## src/rtl/store_pkg.sv

```systemverilog
// Shared definitions for the store alignment buffer: size encodings,
// default buffer depth and the FIFO entry layout.
package store_pkg;

   localparam logic [1:0] SIZE_BYTE = 2'b00;
   localparam logic [1:0] SIZE_HALF = 2'b01;
   localparam logic [1:0] SIZE_WORD = 2'b10;
   localparam logic [1:0] SIZE_RSVD = 2'b11;

   localparam int DEPTH_DEFAULT = 2;

   typedef struct packed {
      logic [29:0] addr;
      logic [31:0] wdata;
      logic [3:0]  be;
   } store_entry_t;

   localparam store_entry_t ENTRY_ZERO = '{addr: 30'h0, wdata: 32'h0, be: 4'h0};

endpackage

```

## src/rtl/store_lane_align.sv

```systemverilog
// Combinational lane steering: replicates store data into byte lanes and
// builds byte enables, flagging any access that is not naturally aligned.
module store_lane_align
   import store_pkg::*;
(
   input  logic [1:0]  addr_lo,
   input  logic [1:0]  size,
   input  logic [31:0] data,
   output logic [31:0] wdata,
   output logic [3:0]  be,
   output logic        misaligned
);

   // Lane replication and enable generation by access size
   always_comb begin
      wdata      = 32'h0000_0000;
      be         = 4'b0000;
      misaligned = 1'b0;
      case (size)
         SIZE_BYTE: begin
            wdata = {4{data[7:0]}};
            be    = 4'b0001 << addr_lo;
         end
         SIZE_HALF: begin
            if (addr_lo[0] == 1'b0) begin
               wdata = {2{data[15:0]}};
               be    = addr_lo[1] ? 4'b1100 : 4'b0011;
            end else begin
               misaligned = 1'b1;
            end
         end
         SIZE_WORD: begin
            if (addr_lo == 2'b00) begin
               wdata = data;
               be    = 4'b1111;
            end else begin
               misaligned = 1'b1;
            end
         end
         default: begin
            // reserved size encoding is rejected like a misaligned access
            misaligned = 1'b1;
         end
      endcase
   end

endmodule

```

## src/rtl/store_align_buffer.sv

```systemverilog
// Store buffer: aligns incoming stores into word writes and queues them in a
// small FIFO toward data memory; misaligned requests are dropped with a pulse.
module store_align_buffer
   import store_pkg::*;
#(
   parameter int DEPTH = DEPTH_DEFAULT
) (
   input  logic                     clk,
   input  logic                     rst_n,
   input  logic                     in_valid,
   output logic                     in_ready,
   input  logic [31:0]              in_addr,
   input  logic [31:0]              in_data,
   input  logic [1:0]               in_size,
   output logic                     out_valid,
   input  logic                     out_ready,
   output logic [29:0]              out_addr,
   output logic [31:0]              out_wdata,
   output logic [3:0]               out_be,
   output logic                     misalign_err,
   output logic [$clog2(DEPTH):0]   count
);

   localparam int PW = $clog2(DEPTH);
   localparam int CW = PW + 1;
   localparam logic [CW-1:0] DEPTH_C = CW'(DEPTH);
   localparam logic [CW-1:0] ONE_C   = CW'(1);

   store_entry_t   mem_r [DEPTH];
   logic [PW-1:0]  wr_ptr_r;
   logic [PW-1:0]  rd_ptr_r;
   logic [CW-1:0]  count_r;
   logic           err_r;

   logic [31:0]    al_wdata_s;
   logic [3:0]     al_be_s;
   logic           misaligned_s;
   logic           accept_s;
   logic           push_s;
   logic           pop_s;
   store_entry_t   head_s;

   store_lane_align u_align (
      .addr_lo    (in_addr[1:0]),
      .size       (in_size),
      .data       (in_data),
      .wdata      (al_wdata_s),
      .be         (al_be_s),
      .misaligned (misaligned_s)
   );

   // in_ready depends only on occupancy so the memory side never gates intake combinationally
   assign in_ready = (count_r < DEPTH_C);
   assign accept_s = in_valid && in_ready;
   assign push_s   = accept_s && !misaligned_s;
   assign pop_s    = (count_r != {CW{1'b0}}) && out_ready;
   assign head_s   = mem_r[rd_ptr_r];

   // Pointer, occupancy and error-pulse state
   always_ff @(posedge clk or negedge rst_n) begin
      if (!rst_n) begin
         wr_ptr_r <= {PW{1'b0}};
         rd_ptr_r <= {PW{1'b0}};
         count_r  <= {CW{1'b0}};
         err_r    <= 1'b0;
      end else begin
         err_r <= accept_s && misaligned_s;
         if (push_s) begin
            wr_ptr_r <= wr_ptr_r + 1'b1;
         end else begin
            wr_ptr_r <= wr_ptr_r;
         end
         if (pop_s) begin
            rd_ptr_r <= rd_ptr_r + 1'b1;
         end else begin
            rd_ptr_r <= rd_ptr_r;
         end
         case ({push_s, pop_s})
            2'b10:   count_r <= count_r + ONE_C;
            2'b01:   count_r <= count_r - ONE_C;
            default: count_r <= count_r;
         endcase
      end
   end

   // Entry storage; cleared on reset so stale contents can never reach memory
   always_ff @(posedge clk or negedge rst_n) begin
      if (!rst_n) begin
         for (int i = 0; i < DEPTH; i++) begin
            mem_r[i] <= ENTRY_ZERO;
         end
      end else if (push_s) begin
         mem_r[wr_ptr_r] <= '{addr: in_addr[31:2], wdata: al_wdata_s, be: al_be_s};
      end else begin
         mem_r[wr_ptr_r] <= mem_r[wr_ptr_r];
      end
   end

   assign out_valid    = (count_r != {CW{1'b0}});
   assign misalign_err = err_r;
   assign count        = count_r;

   // Head of queue is presented only while occupied, otherwise all zero
   always_comb begin
      if (out_valid) begin
         out_addr  = head_s.addr;
         out_wdata = head_s.wdata;
         out_be    = head_s.be;
      end else begin
         out_addr  = 30'h0;
         out_wdata = 32'h0;
         out_be    = 4'h0;
      end
   end

endmodule
```

## config.mk

```make
export PLATFORM = asap7
export DESIGN_NAME = store_align_buffer
export DESIGN_NICKNAME = d
export VERILOG_FILES = /design/src/rtl/store_pkg.sv /design/src/rtl/store_lane_align.sv /design/src/rtl/store_align_buffer.sv
export SDC_FILE = /design/constraint.sdc
export NUM_CORES = 1
export LEC_CHECK = 0
export ABC_CLOCK_PERIOD_IN_PS = 358
export BUFFER_PORTS_ARGS = -buffer_cell BUFx2_ASAP7_75t_R
export CORE_ASPECT_RATIO = 0.7
export CORE_UTILIZATION = 35
export CORNER = BC
export DETAILED_ROUTE_END_ITERATION = 10
export PLACE_DENSITY = 0.61
export SYNTH_ARGS = -nofsm -noshare
export SYNTH_HDL_FRONTEND = slang
export SYNTH_SLANG_ARGS = --single-unit
export TNS_END_PERCENT = 5
```

## constraint.sdc

```tcl
# times in ps, capacitances in fF
create_clock -name clk -period 358 [get_ports clk]
set_clock_uncertainty 5 [all_clocks]
set_input_delay 35.8 -clock clk [delete_from_list [all_inputs] [get_ports clk]]
set_output_delay 35.8 -clock clk [all_outputs]
set_load 2 [all_outputs]
```

After elaboration in Yosys (flattened, before gate mapping):

Cells that the tools add are included.

* div/mod/pow operators: 0
* multipliers: 0
* multiplexer cells: 25
* add/sub/neg operators: 4
* order comparisons: 4
* reduce and logical (&&, ||, !) cells: 10
* bitwise operators: 2
* equal/unequal tests: 4
* shift-type cells: 1

Operators with widths (count)
* $mux 66: 7
* $bwmux 132: 2
* $mux 132: 1
* $mux 32: 3
* $pmux 32 s3: 1
* $demux 66 s1: 1
* $mux 30: 1
* $mux 4: 4
* $pmux 4 s3: 1
* $logic_and 1x1->1: 5
* $eq 2x1->1 const B: 2
* $eq 2x2->1 const B: 2
* $ge 2x2->1 const B: 2
* $logic_not 2->1: 2
* $not 1->2: 2
* $pmux 2 s2: 1
* $reduce_bool 2->1: 2
* $shl 1x2->4 const A: 1
* $pmux 1 s3: 1
* $add 1x1->1 const B: 2
* $add 2x1->2 const B: 1
* $lt 2x1->1 const B: 1
* $lt 2x2->1 const B: 1
* $mux 1: 2
* other kinds (2): 2

* memories kept: 0
* word-level logic and storage cells: 60
* RAM bits: 0
* output and inout port bits: 71
* bits of input ports: 70
* register bits: 137
* ROM bits: 0
* bits in latches: 0

Longest topological paths before layout:

Gate-level depths: netlist of run 1.

* word-level depth: 7
* depth in mapped cells: 7
* mapped depth without buffers: 4

Cells and area by module:

A second synthesis of run 1 with hierarchy kept.

* cells, all modules: 854
* area, all modules: 116.042 sq um

Modules (own cells, without submodules)
* store_align_buffer: area each 107.207 sq um, times used 1, cells an instance 771
* store_lane_align: area each 8.835 sq um, times used 1, cells an instance 83

Worst setup path after synthesis of run 1:

OpenSTA, ideal clock, no wires.

* path type: register to output
* start point: register count_r[1], in the netlist count[1]
* end point: output out_addr[0]
* cell stages (with the launch flop): 5
* data arrival time: 152.3 ps
* data required time: 317.2 ps
* buffers on the path: 2
* setup slack: 164.9 ps
* cells stage by stage: DFFASRHQNx1 > NAND2x1 > BUFx2 > BUFx2 > OA211x2

* word-level cells in the longest chain between the ends: 2

Ends and longest elaborated chain
* from (decl): line store_align_buffer.sv:32 `logic [CW-1:0] count_r;`
* from (signal assigned): line store_align_buffer.sv:64 `count_r <= {CW{1'b0}};`
* from (signal assigned): line store_align_buffer.sv:79 `2'b10: count_r <= count_r + ONE_C;`
* from (signal assigned): line store_align_buffer.sv:80 `2'b01: count_r <= count_r - ONE_C;`
* $reduce_bool 2->1: line store_align_buffer.sv:99 `assign out_valid = (count_r != {CW{1'b0}});`
* $mux 30: line store_align_buffer.sv:105 `if (out_valid) begin`
* to (decl): line store_align_buffer.sv:17 `output logic [29:0] out_addr,`

Every way passes these cells.

Worst setup path in the final report of run 1:

* start point: register rd_ptr_r
* end point: output out_wdata[16]

* word-level cells in the longest chain between the ends: 5

Ends and longest elaborated chain
* from (decl): line store_align_buffer.sv:31 `logic [PW-1:0] rd_ptr_r;`
* from (signal assigned): line store_align_buffer.sv:63 `rd_ptr_r <= {PW{1'b0}};`
* from (signal assigned): line store_align_buffer.sv:74 `rd_ptr_r <= rd_ptr_r + 1'b1;`
* from (signal assigned): line store_align_buffer.sv:76 `rd_ptr_r <= rd_ptr_r;`
* $not 1->2 (not written as such): line store_align_buffer.sv:57 `assign head_s = mem_r[rd_ptr_r];`
* $mux 66 (not written as such) (3 in a row): line store_align_buffer.sv:57
* $mux 32: line store_align_buffer.sv:105
* to (decl): line store_align_buffer.sv:18 `output logic [31:0] out_wdata,`

Every way passes these cells. The select of a mux whose other input is x is not followed.

==> load_flow_metrics.sql, run 1 <==
INSERT INTO impl_metrics (metric_group, metric, value, unit) VALUES
('final_layout', 'final_cell_area', '135', 'sq um'),
('setup_path', 'number_of_cell_instances_on_the_worst_register_to_register_path', '5', ''),
('final_layout', 'mostFrequentLayoutCells', '224 x BUFx2_ASAP7_75t_R, 156 x NAND2x1_ASAP7_75t_R, 137 x DFFASRHQNx1_ASAP7_75t_R, 137 x TIEHIx1_ASAP7_75t_R, 90 x OA21x2_ASAP7_75t_R', ''),
('job', 'max-cap-violations', '0', ''),
('global_routing', 'grt_first_pass_wirelength', '3930', 'microns'),
('placed_design', 'place.detailed.hpwl', '1710', 'microns'),
('setup_path', 'data_arrival_time_of_the_worst_path', '267', 'ps'),
('clocking', 'clock-sinks', '137', ''),
('global_routing', 'pin_count_of_the_biggest_net_entering_global_routing', '65', ''),
('setup_path', 'critical_path_peak_fanout', '42', ''),
('synth', 'synth.yosys.warnings', '1', ''),
('clocking', 'cts_post_setup_buffers_inserted', '0', ''),
('die', 'die_height', '16.6', 'microns'),
('synth', 'postSynthRegisterBits', '137', ''),
('placed_design', 'last_weighted_congestion_value_of_the_routability_driven_placer', '0.537', ''),
('die', 'std_cell_rows', '53', ''),
('setup_path', 'reg2reg_slack', '109', 'ps'),
('setup_path', 'critical_path.slowest_cell', 'DFFASRHQNx1_ASAP7_75t_R', ''),
('die', 'fp.coreArea', '298', 'sq um'),
('power', 'p_per_cell_area', '24900', 'nW/um^2'),
('die', 'top_level_port_count', '141', ''),
('timing', 'timing.final.setup_violations', '0', ''),
('setup_path', 'critical_path.endpoint_type', 'primary output', ''),
('detailed_routing', 'wl_per_cell', '2.10', 'microns'),
('detailed_routing', 'antenna_left', '0', ''),
('timing', 'setup_tns', '0', 'ps'),
('synth', 'post_synth_instance_area', '107', 'sq um'),
('setup_path', 'reg2reg_to', 'mem_r[6]$_DFFE_PN0P_', ''),
('min_path', 'holdCritPathClass', 'in2reg', ''),
('timing', 'final_period_minus_worst_setup_slack', '308', 'ps'),
('power', 'vdd.ir_drop.worst', '0.00665', 'V'),
('setup_path', 'crit_path_buf_inv_count', '2', ''),
('die', 'chipWidth', '22.9', 'microns'),
('setup_path', 'worstSetupStartpointType', 'flip-flop', ''),
('detailed_routing', 'via_count', '8256', ''),
('placed_design', 'io_buffer_count', '140', ''),
('synth', 'yosysUniqueCellTypes', '25', ''),
('setup_path', 'crit_path_max_incr_delay', '80', 'ps'),
('synth', 'synth.yosys.seq_area_share', '48.6', '%'),
('detailed_routing', 'drt_first_pass_iters', '4', ''),
('clocking', 'cts_buffer_depth', '2', ''),
('detailed_routing', 'wl', '2530', 'microns'),
('die', 'start_util', '35.8', '%'),
('timing', 'grt_setup_unrepaired', 'no', ''),
('setup_path', 'critical_path.cell_chain', 'BUFx6f -> NAND2x1 -> OA211x2 -> BUFx2', ''),
('min_path', 'min-delay-start', 'in_data[24]', ''),
('setup_path', 'worst-endpoint-required', '317', 'ps'),
('clocking', 'holdBufCountCts', '84', ''),
('die', 'die_area', '380', 'sq um'),
('min_path', 'worstHoldPathCells', '3', ''),
('global_routing', 'globalRouteOverflowTotal', '0', ''),
('setup_path', 'reg2reg_from', 'count[1]$_DFFE_PN0P_', ''),
('min_path', 'worst_hold_path.endpoint', 'mem_r[28]$_DFFE_PN0P_', ''),
('placed_design', 'place_area', '124', 'sq um'),
('detailed_routing', 'drcViolationCount', '0', ''),
('status', 'outcome', 'complete, no violations', ''),
('setup_path', 'crit_family', 'flip-flops', ''),
('synth', 'syn_inst', '745', ''),
('power', 'totalPowerFinal', '3.36', 'mW'),
('timing', 'final_critical_path_share_of_the_clock_period', '85.9', '%'),
('timing', 'worst_slew_pin_slew', '196', 'ps'),
('final_layout', 'relative_area_change_from_synthesis_to_final_layout', '26.3', '%'),
('detailed_routing', 'viasPerCell', '6.86', ''),
('final_layout', 'antenna_cells', '0', ''),
('timing', 'drv_slew', '0', ''),
('timing', 'final_hold_violations', '0', ''),
('synth', 'avgSynthCellArea', '0.143', 'sq um'),
('clocking', 'root_buffer', 'BUFx4_ASAP7_75t_R', ''),
('power', 'power.leakage', '66.6', 'nW'),
('clocking', 'clk-insertion-delay-late', '62', 'ps'),
('global_routing', 'first_global_vias', '7568', '');
[area by class of cell]
| type | instances | area (sq um) |
|---|---|---|
| inverters | 81 | 3.54 |
| repair buffers | 243 | 18.5 |
| flip-flops and latches | 137 | 51.9 |
| fillers | 1586 | 163 |
| clock inverters | 9 | 0.773 |
| tie cells | 137 | 5.99 |
| well taps | 106 | 3.09 |
| clock buffers | 21 | 4.24 |
| multi-input cells | 469 | 46.8 |
[cell families after synthesis]
group / Yosys count / synth area share [%]
AOI/OAI and AO/OA: 241 / 24.5
other: 1 / 0.0410
buffers and inverters: 138 / 7.54
and+or+nand+nor: 223 / 18.5
DFF: 137 / 48.6
xor gates and xnor gates: 5 / 0.751
[report_power, final]
part | internal, mW | switching (mW)
combinational | 0.810 | 0.679
clock | 0.347 | 0.247
sequential | 1.02 | 0.255
[flip-flops by register name, indices dropped and copies added, names as in the netlist]
register,cells
rd_ptr_r,1
mem_r,132
count,2
wr_ptr_r,1
misalign_err,1
[worst max path at each step]
| stage | from | to | slack (ps) | cells past startpoint |
|---|---|---|---|---|
| final | rd_ptr_r$_DFFE_PN0P_ | out_wdata[16] | 50 | 4 |
| after detailed placement | in_size[0] | mem_r[59]$_DFFE_PN0P_ | 106 | 6 |
| after CTS | rd_ptr_r$_DFFE_PN0P_ | out_addr[25] | 56 | 4 |
| after floorplan | count[1]$_DFFE_PN0P_ | out_addr[0] | 165 | 4 |
| after global routing | rd_ptr_r$_DFFE_PN0P_ | out_wdata[16] | 42 | 4 |
| after global placement | in_size[0] | mem_r[20]$_DFFE_PN0P_ | 106 | 6 |
[metal layers]
layer / global-route usage (%) / routed length, microns / up-vias
M7: 0 / 0 / -
M6: 0 / 0 / 0
M5: 2.54 / 109 / 2
M4: 2.62 / 213 / 114
M3: 14.7 / 1130 / 453
M2: 19.9 / 1080 / 4651
M1: - / - / 3036
[Yosys cell counts, drive strengths merged]
master / n / area, sq um
AND2: 12 / 1.05
AND3: 10 / 0.875
AND4: 8 / 0.816
AO21: 42 / 3.67
AO211: 1 / 0.233
AO22: 1 / 0.131
AO221: 16 / 2.33
AO32: 8 / 0.933
AOI21: 17 / 1.98
BUF: 57 / 4.51
DFFASRHQN: 137 / 51.9
INV: 81 / 3.54
NAND2: 156 / 13.6
NAND3: 1 / 0.160
NOR2: 34 / 2.97
NOR3: 1 / 0.160
OA21: 90 / 9.19
OA211: 66 / 7.70
OR3: 1 / 0.0875
TIEHI: 1 / 0.0437
XNOR2: 2 / 0.321
XOR2: 3 / 0.481
[stage by stage]
stage / worst slack [ps] / utilization (%) / hold WS, ps / cells
after floorplan: 165 / - / 13.9 / 881
after global placement: 106 / 41.5 / 34.2 / 1088
after detailed placement: 106 / 41.5 / 34.5 / 1088
after CTS: 56.3 / 45.2 / 0.658 / 1202
after global routing: 41.7 / 45.2 / 0.366 / 1203
final: 50.4 / 45.2 / 2.83 / 1203
[worst min-delay path, cell delays in order]
cell,delay [ps]
BUFx2_ASAP7_75t_R,11
AO221x1_ASAP7_75t_R,18
OA21x2_ASAP7_75t_R,17
No activity file was read; power rests on OpenSTA's default activity.
==> run 2, diff against run 1 <==
--- a/config.mk
+++ b/config.mk
@@ -10,6 +10,7 @@
 export CORE_ASPECT_RATIO = 0.7
 export CORE_UTILIZATION = 35
 export CORNER = BC
+export CTS_BUF_LIST = BUFx16f_ASAP7_75t_R
 export DETAILED_ROUTE_END_ITERATION = 10
 export PLACE_DENSITY = 0.61
 export SYNTH_ARGS = -nofsm -noshare
==> load_flow_metrics.sql, run 2 (synthesized netlist as in run 1, its figures left out) <==
INSERT INTO impl_metrics (metric_group, metric, value, unit) VALUES
('clocking', 'cts_post_setup_buffers_inserted', '0', ''),
('power', 'p_per_cell_area', '26300', 'nW/um^2'),
('die', 'std_cell_rows', '53', ''),
('timing', 'setup_tns', '0', 'ps'),
('die', 'start_util', '35.8', '%'),
('global_routing', 'globalRouteOverflowTotal', '0', ''),
('setup_path', 'timing_worst_setup_path_type', 'reg2out', ''),
('setup_path', 'critical_path.slowest_cell', 'DFFASRHQNx1_ASAP7_75t_R', ''),
('clocking', 'cts_buffer_depth', '2', ''),
('clocking', 'worst_setup_hold_path_clk_slew', '9', 'ps'),
('detailed_routing', 'drcViolationCount', '0', ''),
('job', 'max-cap-violations', '0', ''),
('detailed_routing', 'drt-initial-drc-count', '188', ''),
('placed_design', 'place.detailed.hpwl', '1710', 'microns'),
('setup_path', 'worstSetupStartpoint', 'rd_ptr_r$_DFFE_PN0P_', ''),
('final_layout', 'largest_register_ff_count', '132', ''),
('timing', 'max_slew_margin', '41.0', '%'),
('final_layout', 'final_common_cell', 'BUFx2_ASAP7_75t_R', ''),
('min_path', 'worst_hold_path.endpoint', 'mem_r[11]$_DFFE_PN0P_', ''),
('clocking', 'clock-sinks', '137', ''),
('power', 'p_switching', '1.21', 'mW'),
('timing', 'grt_setup_unrepaired', 'no', ''),
('final_layout', 'mostFrequentLayoutCells', '171 x BUFx2_ASAP7_75t_R, 156 x NAND2x1_ASAP7_75t_R, 137 x DFFASRHQNx1_ASAP7_75t_R, 137 x TIEHIx1_ASAP7_75t_R, 90 x OA21x2_ASAP7_75t_R', ''),
('die', 'chipWidth', '22.9', 'microns'),
('clocking', 'root_buffer', 'BUFx16f_ASAP7_75t_R', ''),
('setup_path', 'worst-endpoint-required', '317', 'ps'),
('min_path', 'worstHoldPathCells', '3', ''),
('final_layout', 'final_core_utilization', '44.4', '%'),
('detailed_routing', 'via_count', '7925', ''),
('detailed_routing', 'm3WireLength', '1090', 'microns'),
('power', 'cellInternalPower', '2.27', 'mW'),
('power', 'power.leakage', '65.9', 'nW'),
('clocking', 'cts_made_buffers', '17', ''),
('setup_path', 'critical_path_peak_fanout', '42', ''),
('setup_path', 'reg2reg_to', 'mem_r[22]$_DFFE_PN0P_', ''),
('min_path', 'holdCritPathClass', 'in2reg', ''),
('final_layout', 'finish.net_count', '1103', ''),
('setup_path', 'crit_path_max_incr_delay', '79', 'ps'),
('setup_path', 'data_arrival_time_of_the_worst_path', '248', 'ps'),
('detailed_routing', 'viasPerCell', '6.89', ''),
('final_layout', 'largest_register_by_flop_count', 'mem_r', ''),
('detailed_routing', 'wl_m4', '205', 'microns'),
('placed_design', 'post-place-cells', '1088', ''),
('power', 'comb_pwr_share', '42.3', '%'),
('timing', 'final_period_minus_worst_setup_slack', '289', 'ps'),
('status', 'outcome', 'complete, no violations', ''),
('detailed_routing', 'antenna_left', '0', ''),
('clocking', 'holdBufCountCts', '32', ''),
('final_layout', 'final_layout_size_suffix_gt1_share', '37.8', '%'),
('placed_design', 'io_buffer_count', '140', ''),
('timing', 'drv_slew', '0', ''),
('power', 'vdd.ir_drop.worst', '0.00717', 'V'),
('min_path', 'min-delay-start', 'in_data[7]', ''),
('setup_path', 'reg2reg_slack', '108', 'ps'),
('setup_path', 'worstSetupStartpointType', 'flip-flop', ''),
('global_routing', 'first_global_vias', '7316', ''),
('die', 'fp.coreArea', '298', 'sq um'),
('clocking', 'cts.htree.levels', '4', ''),
('timing', 'timing.final.setup_violations', '0', ''),
('setup_path', 'critical_path.cell_chain', 'BUFx6f -> NAND2x1 -> OA211x2 -> BUFx2', ''),
('timing', 'final_critical_path_share_of_the_clock_period', '80.6', '%'),
('timing', 'worst_slew_pin_slew', '189', 'ps'),
('final_layout', 'relative_area_change_from_synthesis_to_final_layout', '24.0', '%'),
('power', 'power_frac_clock', '21.0', '%'),
('clocking', 'tritoncts', 'done', ''),
('setup_path', 'number_of_cell_instances_on_the_worst_register_to_register_path', '4', ''),
('detailed_routing', 'wl', '2470', 'microns'),
('power', 'seq_power_share', '36.7', '%'),
('detailed_routing', 'wl_per_cell', '2.15', 'microns'),
('die', 'top_level_port_count', '141', ''),
('die', 'die_area', '380', 'sq um'),
('setup_path', 'reg2reg_from', 'count[1]$_DFFE_PN0P_', ''),
('clocking', 'cts-resized-gates', '0', ''),
('setup_path', 'critical_path.endpoint_type', 'primary output', ''),
('global_routing', 'pin_count_of_the_biggest_net_entering_global_routing', '65', ''),
('die', 'die_height', '16.6', 'microns'),
('global_routing', 'groute.usage.overall', '7.90', '%'),
('detailed_routing', 'drt_first_pass_iters', '5', ''),
('timing', 'maxClockFrequency', '3.47', 'GHz'),
('final_layout', 'antenna_cells', '0', ''),
('detailed_routing', 'route.layer.m2.wl', '1070', 'microns'),
('final_layout', 'final.fill_count', '1584', ''),
('timing', 'final_hold_violations', '0', ''),
('timing', 'fin_hold_ws', '3.46', 'ps'),
('clocking', 'clk-insertion-delay-late', '46', 'ps'),
('placed_design', 'last_weighted_congestion_value_of_the_routability_driven_placer', '0.537', ''),
('final_layout', 'fin_cells', '1150', ''),
('global_routing', 'grt_first_pass_wirelength', '3840', 'microns'),
('power', 'sw_frac_of_total', '34.7', '%');
## run 2: worst max path at each step
stage / slack [ps] / cells after the start / endpoint
2_1_floorplan: 165 / 4 / out_addr[0]
3_3_place_gp: 106 / 6 / mem_r[20]$_DFFE_PN0P_
3_5_place_dp: 106 / 6 / mem_r[59]$_DFFE_PN0P_
4_1_cts: 72 / 4 / out_addr[25]
5_1_grt: 59 / 4 / out_wdata[16]
6_report: 69 / 4 / out_wdata[16]
## run 2: routing by layer
metal | vias to the layer above | track usage, % | share of wire, %
M1 | 2930 | - | -
M2 | 4473 | 19.6 | 43
M3 | 414 | 14.2 | 44
M4 | 108 | 2.61 | 8.3
M5 | 0 | 2.64 | 4.5
M6 | 0 | 0 | 0
M7 | - | 0 | 0
## run 2: cell type report
type,count,area (sq um),share of cell area [%]
Clock buffer,17,5.45,4.12
Clock inverter,13,1.01,0.760
Inverter,81,3.54,2.68
Multi-Input combinational cell,469,46.8,35.3
Sequential cell,137,51.9,39.2
Tap cell,106,3.09,2.33
Tie cell,137,5.99,4.52
Timing Repair Buffer,190,14.7,11.1
## run 2: metrics by stage
stage                     cell area [sq um]  setup WS [ps]  power (mW)
after floorplan                         113            165        2.44
after global placement                  124            106        2.75
after detailed placement                124            106        2.76
after CTS                               132           72.5        3.51
after global routing                    132           58.8        3.61
final                                   132           69.4        3.48
## run 2: critical path, delay by kind of cell, from the launching register on
kind / cells / cell delay, ps
buf+inv: 2 / 52
compound gates: 1 / 21
flops: 1 / 79
simple gates: 1 / 21
## run 2: power groups by stage
| stage | logic, mW | registers, mW | clock network (mW) |
|---|---|---|---|
| 6_report | 1.47 | 1.28 | 0.731 |
| 5_1_grt | 1.55 | 1.30 | 0.762 |
| 3_5_place_dp | 1.47 | 1.29 | 0 |
| 2_1_floorplan | 1.19 | 1.25 | 0 |
| 3_3_place_gp | 1.46 | 1.29 | 0 |
| 4_1_cts | 1.49 | 1.28 | 0.743 |
